[src/rtl/frankie.sv]
// Relatively-prime finder: io_out = smallest m >= 2 with gcd(io_in, m) == 1.
// Each candidate m runs a subtractive GCD against the latched operand n.
//
// state | meaning
// IDLE  | waiting for a nonzero operand; io_out holds the last result
// INIT  | load GCD operands a = n, b = m
// GCD   | one subtraction per cycle until a == b
// CHECK | a is the gcd; accept m if it is 1, otherwise try m + 1
// DONE  | result valid; wait for io_in to return to 0
module frankie (
  input  logic        clock,
  input  logic        reset,
  input  logic [15:0] io_in,
  output logic [15:0] io_out
);

  typedef enum logic [2:0] {
    IDLE  = 3'd0,
    INIT  = 3'd1,
    GCD   = 3'd2,
    CHECK = 3'd3,
    DONE  = 3'd4
  } state_t;

  state_t      state;
  logic [15:0] n;
  logic [15:0] m;
  logic [15:0] a;
  logic [15:0] b;

  always_ff @(posedge clock) begin
    if (reset) begin
      state  <= IDLE;
      io_out <= 16'd0;
      n      <= 16'd0;
      m      <= 16'd0;
      a      <= 16'd0;
      b      <= 16'd0;
    end else begin
      case (state)
        IDLE: begin
          if (io_in != 16'd0) begin
            n      <= io_in;
            m      <= 16'd2;
            io_out <= 16'd0;
            state  <= INIT;
          end
        end
        INIT: begin
          a     <= n;
          b     <= m;
          state <= GCD;
        end
        GCD: begin
          // n >= 1 and m >= 2 keep both operands nonzero, so this terminates
          if (a > b) begin
            a <= a - b;
          end else if (b > a) begin
            b <= b - a;
          end else begin
            state <= CHECK;
          end
        end
        CHECK: begin
          if (a == 16'd1) begin
            io_out <= m;
            state  <= DONE;
          end else begin
            m     <= m + 16'd1;
            state <= INIT;
          end
        end
        DONE: begin
          if (io_in == 16'd0) begin
            state <= IDLE;
          end
        end
        default: state <= IDLE;
      endcase
    end
  end

endmodule

[config.mk]
export PLATFORM = ihp-sg13g2
export DESIGN_NAME = frankie
export DESIGN_NICKNAME = d
export VERILOG_FILES = /design/src/rtl/frankie.sv
export SDC_FILE = /design/constraint.sdc
export NUM_CORES = 1
export LEC_CHECK = 0
export BUFFER_PORTS_ARGS = -buffer_cell sg13g2_buf_2
export CAP_MARGIN = 5
export CORE_MARGIN = 17
export CORE_UTILIZATION = 55
export CTS_CLUSTER_SIZE = 5
export DETAILED_ROUTE_END_ITERATION = 10
export GPL_TIMING_DRIVEN = 0
export PLACE_DENSITY = 0.85
export SLEW_MARGIN = 20
export SYNTH_ARGS = -nofsm -noshare
export SYNTH_HDL_FRONTEND = slang
export SYNTH_SLANG_ARGS = --single-unit
export TNS_END_PERCENT = 50
[constraint.sdc]
create_clock -name clock -period 2.77 [get_ports clock]
set_clock_uncertainty 0.2 [all_clocks]
set_input_delay 0.554 -clock clock [delete_from_list [all_inputs] [get_ports clock]]
set_output_delay 0.554 -clock clock [all_outputs]
set_load 0.02 [all_outputs]
==> results of run 1 <==
==> layout make-up <==
cell class	instances	area [um2]	area share (%)
flip-flops and latches	83	4070	31.2
repair buffers	94	798	6.11
multi-input cells	614	5970	45.7
inverters	28	154	1.18
plain buffers	71	646	4.95
clock inverters	13	70.8	0.542
clock buffers	17	749	5.74
tie cells	83	602	4.61
==> cell families (layout without fill, tap and decap cells) <==
| logic type | count (synthesis) | in the layout | synth area share [%] |
|---|---|---|---|
| and+or+nand+nor | 379 | 379 | 30.5 |
| AOI/OAI and AO/OA | 188 | 188 | 17.8 |
| buffers and inverters | 99 | 223 | 7.41 |
| DFF | 83 | 83 | 37.7 |
| xor gates and xnor gates | 39 | 39 | 5.24 |
| muxes | 8 | 8 | 1.34 |
| other | 1 | 83 | 0.0672 |
==> layer usage <==
| metal | routed length (um) | global-route usage [%] | vias up | share of wire, % |
|---|---|---|---|---|
| Metal5 | 113 | 0 | - | 0.42 |
| Metal4 | 3190 | 0.774 | 21 | 12 |
| Metal3 | 11100 | 17.0 | 491 | 41 |
| Metal2 | 12500 | 31.0 | 2910 | 46 |
| Metal1 | - | - | 3129 | - |
==> stage by stage <==
step | hold slack, ns | TNS (ns) | util [%] | total power [W] | std cells
3_5_place_dp | 0.0900 | -1.19 | 63.3 | 0.00439 | 958
3_3_place_gp | 0.0872 | 0 | 61.5 | 0.00423 | 911
5_1_grt | 0.119 | -0.358 | 68.7 | 0.00622 | 1003
2_1_floorplan | 0.0755 | 0 | - | 0.00372 | 879
4_1_cts | 0.0983 | 0 | 67.9 | 0.00573 | 993
6_report | 0.101 | 0 | 68.7 | 0.00594 | 1003
==> sequential cells by signal (all words and copies together) (netlist names) <==
name / count
io_out: 16
state: 3
b: 16
a: 16
m: 16
n: 16
==> worst reg2reg max path: cells and delay by family (launching register included) <==
kind            cells  stage delay (ns)
simple gates        5             0.64
buf+inv             8             0.88
flops               1             0.22
compound gates      5             0.60
==> path summary, 6_finish.rpt <==
path	end	slack, ns	from	depth (start not counted)
hold / removal	io_out[13]$_SDFFE_PP0P_	0.10	io_out[13]$_SDFFE_PP0P_	2
hold reg to reg	io_out[13]$_SDFFE_PP0P_	0.10	io_out[13]$_SDFFE_PP0P_	2
setup / recovery	a[7]$_SDFFE_PP0P_	0.09	a[1]$_SDFFE_PP0P_	18
setup reg to reg	a[7]$_SDFFE_PP0P_	0.09	a[1]$_SDFFE_PP0P_	18
==> cell usage in the layout (no fill, tap or decap), drive strengths merged <==
cell / n
buf: 182
nand2: 105
nor2: 86
tiehi: 83
dfrbpq: 83
a21oi: 76
o21ai: 50
inv: 41
nand2b: 35
nand3: 34
nor3: 28
xnor2: 26
a21o: 25
a22oi: 24
nand4: 21
nor2b: 18
nor4: 17
and2: 14
a221oi: 13
xor2: 13
mux2: 8
and4: 5
or3: 5
nand3b: 4
and3: 3
or4: 2
or2: 2
==> power breakdown <==
| part | internal (W) | switching (W) |
|---|---|---|
| Sequential | 0.00185 | 0.0000667 |
| Clock | 0.000878 | 0.000414 |
| Combinational | 0.00106 | 0.00166 |
==> repair_timing <==
item / 4_1_cts / 5_1_grt
resized for setup: 4 / 17
setup buffers: 5 / 10
pin swaps: 4 / 10
endpoints found under the setup margin: 9 / 27
cloned: 0 / 0
==> flow_summary.json, run 1 <==
{
  "ir_worst_vdd_uv": 21100,
  "dpl_cell_area_um2": 12000,
  "crit_required_ns": 2.72,
  "yosysWarnings": 1,
  "ys_ff_latch": 83,
  "fin_crit_ns": 2.68,
  "yosys.area.top_type": "dfrbpq_1",
  "die_area_um2": 30300,
  "dr.pass1.iters": 5,
  "diodes": 0,
  "cts_made_buffers": 17,
  "yosysUniqueCellTypes": 38,
  "synth_cells": 797,
  "cp_num_buf_inv": 8,
  "min_period_over_period_pct": 96.6,
  "worstSetupStartpointType": "register",
  "tritoncts": "done",
  "wl_per_cell_um": 26.8,
  "htree_num_levels": 4,
  "p_leak_nw": 446,
  "syn_to_final_growth_pct": 20.9,
  "max_cap_violations": 0,
  "ant_nets": 0,
  "power_density_nw_per_um2": 455,
  "core_area_um2": 19000,
  "synth.most_common_cell": "nand2_1",
  "cp_common_cell": "buf_2",
  "crit_chain": "nor2b_2 -> a221oi_1 -> buf_2 -> buf_2 -> nor4_2 -> or3_1 -> buf_1 -> nand3_1 -> buf_4 -> a22oi_1 -> buf_1 -> nand3_1 -> a21oi_2 -> buf_8 -> buf_8 -> buf_2 -> o21ai_1 -> a221oi_1",
  "cp.arrival_ns": 2.62,
  "grt_pass1_wl_um": 41000,
  "yosys-top-cells-count": "105 x nand2_1, 85 x nor2_1, 83 x dfrbpq_1",
  "hold_viol_final": 0,
  "ios": 34,
  "stdcell_area_um2": 13100,
  "initial_core_util_pct": 56.8,
  "grt_use_total_pct": 11.8,
  "violations": "fanout limit",
  "grt_max_degree": 17,
  "cts.sinks": 83,
  "setup_viol": 0,
  "core.rowCount": 36,
  "slew_viol_final": 0,
  "worstSetupPathType": "reg -> reg",
  "fillCellCount": 927,
  "end_kind": "register",
  "critPathTopFamily": "buffers and inverters",
  "status": "complete, but fails checks",
  "yosysTopAreaCellShare_pct": 37.7,
  "crit_path_max_incr_delay_ns": 0.22,
  "drc": 0,
  "routed_wirelength_um": 26900,
  "syn_area_per_cell_um2": 13.5,
  "fmax_mhz": 374,
  "cts_hold_buf": 0,
  "ys.flop_type": "dfrbpq_1",
  "grt_pass1_vias": 6051,
  "hp-class": "reg -> reg",
  "tightest_slew_ns": 0.322,
  "critPathSlowestCell": "dfrbpq_2",
  "gp_congestion": 0.533,
  "cp_max_fo": 8,
  "clock_latency_ns": 0.29,
  "gr-total-overflow": 0,
  "place_ws_ns": -0.234,
  "synthesis.area_um2": 10800,
  "viasPerCell": 6.53,
  "ys_seq_area_share_pct": 37.7,
  "fp.dieW_um": 174,
  "antenna_found_initial": 0,
  "synth_area_leaders": "dfrbpq_1 38%, nand2_1 7.1%, a21oi_1 6.2%, nor2_1 5.7%, o21ai_1 4.2%",
  "drt_iter0_drc": 779,
  "cts-root-buf": "buf_8",
  "slew_headroom_pct": 87.2,
  "dp_hpwl_um": 20000,
  "fin_nets": 1010,
  "drive_gt1_share_pct": 10.2,
  "num_vias": 6551,
  "drv_fanout": 1,
  "max-clock-path-buffers": 2,
  "die_height_um": 174,
  "port_buffers": 32,
  "setup_ws_ns": 0.0943,
  "taps": 0,
  "clk_pin_slew_worst_paths_ns": 0.03
}
No activity file was read; power rests on OpenSTA's default activity.
==> inputs of run 2 (changes only) <==
CORE_UTILIZATION = 30   (was 55)
PLACE_DENSITY = 0.56   (was 0.85)
==> flow_summary.json, run 2 (synthesis results as in run 1) <==
{
  "status": "complete, but fails checks",
  "violations": "fanout limit",
  "dr.pass1.iters": 5,
  "cts-root-buf": "buf_8",
  "viasPerCell": 6.13,
  "hold_path_depth": 2,
  "crit_required_ns": 2.72,
  "max-clock-path-buffers": 2,
  "min_period_over_period_pct": 96.5,
  "rr_worst_depth": 16,
  "wl_per_cell_um": 28.0,
  "gp_congestion": 0.493,
  "p_leak_nw": 1420,
  "port_buffers": 32,
  "critPathTopFamily": "compound AO/OA/AOI/OAI gates",
  "tightest_slew_ns": 0.384,
  "setup_viol": 0,
  "reg2reg_slack_ns": 0.1,
  "htree_num_levels": 4,
  "fmax_mhz": 374,
  "grt_pass1_vias": 6061,
  "drt_iter0_drc": 360,
  "tritoncts": "done",
  "crit_chain": "buf_2 -> buf_1 -> inv_1 -> nor2_1 -> o21ai_1 -> o21ai_1 -> nand3_1 -> a21oi_1 -> a21o_2 -> a21o_1 -> buf_8 -> buf_4 -> buf_8 -> buf_4 -> o21ai_1 -> a221oi_1",
  "core.rowCount": 49,
  "cts_hold_buf": 0,
  "grt_pass1_wl_um": 42000,
  "drc": 0,
  "clk_pin_slew_worst_paths_ns": 0.03,
  "slew_viol_final": 0,
  "critPathSlowestCell": "nor2_1",
  "grt_use_total_pct": 7.40,
  "layoutNonFillerInstCount": 1002,
  "grt_max_degree": 17,
  "fin_crit_ns": 2.67,
  "setup_ws_ns": 0.0958,
  "die_height_um": 224,
  "drive_gt1_share_pct": 9.48,
  "mostFrequentLayoutCell": "nand2_1",
  "cp_common_cell": "o21ai_1",
  "cts_made_buffers": 17,
  "power.total_w": 0.00590,
  "hp-class": "reg -> reg",
  "ant_nets": 0,
  "routed_wirelength_um": 28100,
  "worstSetupStartpointType": "register",
  "finish.utilization_pct": 37.1,
  "ios": 34,
  "cp_max_fo": 8,
  "grt_setup_unrepaired": "no",
  "path_depth": 16,
  "end_kind": "register",
  "die_area_um2": 50100,
  "taps": 0,
  "placed_cells": 958,
  "antenna_found_initial": 0,
  "slew_headroom_pct": 84.7,
  "final_cell_mix": "105 x nand2_1, 103 x buf_1, 85 x nor2_1, 83 x tiehi, 81 x dfrbpq_1",
  "clock_latency_ns": 0.30,
  "fp.dieW_um": 224,
  "syn_to_final_growth_pct": 20.3,
  "worstSetupPathType": "reg -> reg",
  "crit_path_max_incr_delay_ns": 0.23,
  "dp_hpwl_um": 22400,
  "cts.sinks": 83,
  "place_ws_ns": -0.350,
  "hold_ws_ns": 0.0911,
  "gr-total-overflow": 0,
  "cp_num_buf_inv": 7,
  "cp.arrival_ns": 2.62,
  "num_vias": 6143,
  "hold_viol_final": 0,
  "ir_worst_vdd_uv": 21500,
  "initial_core_util_pct": 30.8,
  "power_density_nw_per_um2": 454,
  "diodes": 0,
  "core_area_um2": 35000,
  "max_cap_violations": 0,
  "drv_fanout": 1,
  "fin_nets": 1009
}
run 2: cell count changes in the layout (fill, tap and decap cells not counted), sizes merged:
cell	previous run	this run
buf	182	181
run 2: tightest hold or removal path, stage by stage (launching register included):
cell and delay, ns:
dfrbpq_1 0.17, nand2_1 0.03, a21oi_1 0.05
run 2: cell type report:
| type | instances | area [um2] |
|---|---|---|
| plain buffers | 70 | 639 |
| clock buffers | 17 | 749 |
| clock inverters | 13 | 70.8 |
| fillers | 2321 | 22000 |
| inverters | 28 | 154 |
| multi-input cells | 614 | 5940 |
| flip-flops and latches | 83 | 4070 |
| tie cells | 83 | 602 |
| repair buffers | 94 | 767 |
run 2: final timing paths:
path	from	to
max	a[14]$_SDFFE_PP0P_	b[12]$_SDFFE_PP0P_
max reg2reg	a[14]$_SDFFE_PP0P_	b[12]$_SDFFE_PP0P_
min	io_out[15]$_SDFFE_PP0P_	io_out[15]$_SDFFE_PP0P_
min reg2reg	io_out[15]$_SDFFE_PP0P_	io_out[15]$_SDFFE_PP0P_
run 2: repair_timing:
| item | 4_1_cts | 5_1_grt |
|---|---|---|
| resized for setup | 4 | 10 |
| pin swaps | 3 | 8 |
| hold endpoints to repair | 0 | 0 |
| setup buffers | 7 | 8 |
| endpoints found under the setup margin | 25 | 27 |
run 2: power breakdown:
group,internal [W],switching [W]
Combinational,0.00103,0.00165
Sequential,0.00185,0.0000680
Clock,0.000879,0.000416
Total,0.00376,0.00213
run 2: stage by stage:
step / area [um2] / TNS, ns
2_1_floorplan: 11400 / 0
3_3_place_gp: 11700 / 0
3_5_place_dp: 12000 / -2.21
4_1_cts: 12900 / 0
5_1_grt: 13000 / 0
6_report: 13000 / 0
run 2: routing by layer:
| metal | routed length [um] | track usage [%] | vias to the layer above | share of wire, % |
|---|---|---|---|---|
| Metal5 | 156 | 0.109 | - | 0.56 |
| Metal4 | 1590 | 0.278 | 9 | 5.7 |
| Metal3 | 12800 | 12.1 | 209 | 45 |
| Metal2 | 13600 | 17.7 | 2796 | 48 |
| Metal1 | - | - | 3129 | - |
==> inputs of run 3 (changes only) <==
PLACE_DENSITY = 0.57   (was 0.56)
==> flow_summary.json, run 3 (synthesis results as in run 1) <==
{
  "hp-class": "reg -> reg",
  "gr-total-overflow": 0,
  "drive_gt1_share_pct": 9.98,
  "worstSetupPathType": "reg -> reg",
  "ir_worst_vdd_uv": 6800,
  "max-clock-path-buffers": 2,
  "crit_required_ns": 2.73,
  "grt_setup_unrepaired": "no",
  "crit_chain": "nand2b_2 -> a221oi_1 -> buf_2 -> o21ai_1 -> nand3b_1 -> buf_4 -> nand3_1 -> buf_4 -> a22oi_1 -> a21o_2 -> a21o_1 -> buf_8 -> buf_4 -> buf_8 -> buf_2 -> or3_1 -> a221oi_1",
  "grt_use_total_pct": 7.40,
  "die_height_um": 224,
  "ant_nets": 0,
  "gp_congestion": 0.504,
  "antenna_found_initial": 0,
  "slew_headroom_pct": 85.6,
  "max_cap_violations": 0,
  "end_kind": "register",
  "fp.dieW_um": 224,
  "tritoncts": "done",
  "min_period_over_period_pct": 95.2,
  "grt_pass1_wl_um": 42100,
  "dr.pass1.iters": 4,
  "cp.arrival_ns": 2.59,
  "dp_hpwl_um": 22100,
  "htree_num_levels": 4,
  "fin_nets": 1009,
  "final_cell_mix": "105 x nand2_1, 101 x buf_1, 84 x nor2_1, 83 x tiehi, 81 x dfrbpq_1",
  "ios": 34,
  "worstSetupStartpointType": "register",
  "hold_ws_ns": 0.0918,
  "diodes": 0,
  "status": "complete, but fails checks",
  "power.total_w": 0.00590,
  "grt_pass1_vias": 6083,
  "setup_viol": 0,
  "taps": 0,
  "core_area_um2": 35000,
  "holdCritStartpoint": "io_out[12]$_SDFFE_PP0P_",
  "cts_made_buffers": 17,
  "slew_viol_final": 0,
  "violations": "fanout limit",
  "p_leak_nw": 1410,
  "viasPerCell": 6.14,
  "port_buffers": 32,
  "cts.sinks": 83,
  "die_area_um2": 50100,
  "r2r-start": "a[1]$_SDFFE_PP0P_",
  "setup_ws_ns": 0.133,
  "wl_per_cell_um": 27.8,
  "clock_latency_ns": 0.30,
  "cts-root-buf": "buf_8",
  "drt_iter0_drc": 418,
  "syn_to_final_growth_pct": 20.5,
  "cp-startpoint": "a[1]$_SDFFE_PP0P_",
  "fin_crit_ns": 2.64,
  "mostFrequentLayoutCell": "nand2_1",
  "clk_pin_slew_worst_paths_ns": 0.03,
  "routed_wirelength_um": 27900,
  "critPathSlowestCell": "dfrbpq_2",
  "place_ws_ns": -0.225,
  "crit_path_max_incr_delay_ns": 0.21,
  "power_density_nw_per_um2": 453,
  "grt_max_degree": 17,
  "fmax_mhz": 379,
  "hold_viol_final": 0,
  "core.rowCount": 49,
  "finish.utilization_pct": 37.2,
  "num_vias": 6155,
  "drv_fanout": 1,
  "initial_core_util_pct": 30.8,
  "tightest_slew_ns": 0.361,
  "cp_max_fo": 8,
  "drc": 0,
  "cp_common_cell": "buf_4"
}
==> run 3: worst max-delay path: cells and delay by family (launching register included) <==
family	cells	cell delay, ns
simple gates	4	0.49
buf+inv	7	0.79
compound gates	6	0.80
flops	1	0.21
==> run 3: what timing repair did <==
action,CTS,global route
setup buffers,5,9
hold buffers,0,0
endpoints found under the hold margin,0,0
setup endpoints to repair,19,28
pin swaps,3,3
gates resized for setup,4,14
==> run 3: layout make-up <==
cell class	count	area (um2)
Fill cell	2363	22000
Multi-Input combinational cell	614	5960
Sequential cell	83	4070
Timing Repair Buffer	93	769
Clock buffer	17	749
Buffer	71	646
Tie cell	83	602
Inverter	28	154
Clock inverter	13	70.8
==> run 3: stage by stage <==
| step | TNS, ns | cells | instance area (um2) |
|---|---|---|---|
| floorplan | 0 | 879 | 11400 |
| finish | 0 | 1002 | 13000 |
| global placement | 0 | 911 | 11700 |
| detailed placement | -1.30 | 958 | 12000 |
| CTS | 0 | 993 | 12900 |
| global route | 0 | 1002 | 13000 |
==> run 3: path summary, 6_finish.rpt <==
kind	endpoint	slack, ns	cells past startpoint
min reg2reg	io_out[12]$_SDFFE_PP0P_	0.09	2
min	io_out[12]$_SDFFE_PP0P_	0.09	2
max	b[14]$_SDFFE_PP0P_	0.13	17
max reg2reg	b[14]$_SDFFE_PP0P_	0.13	17
==> run 3: power breakdown <==
part	switching (W)	internal, W	total [W]
Sequential	0.0000675	0.00185	0.00192
Combinational	0.00165	0.00104	0.00268
Clock	0.000416	0.000879	0.00130
Total	0.00213	0.00377	0.00590
==> run 3: routing by layer <==
layer	share of wire [%]	track usage, %	wire length, um
Metal4	4.3	0.235	1200
Metal5	0.41	0.103	113
Metal3	46	12.0	12700
Metal2	50	17.9	13900
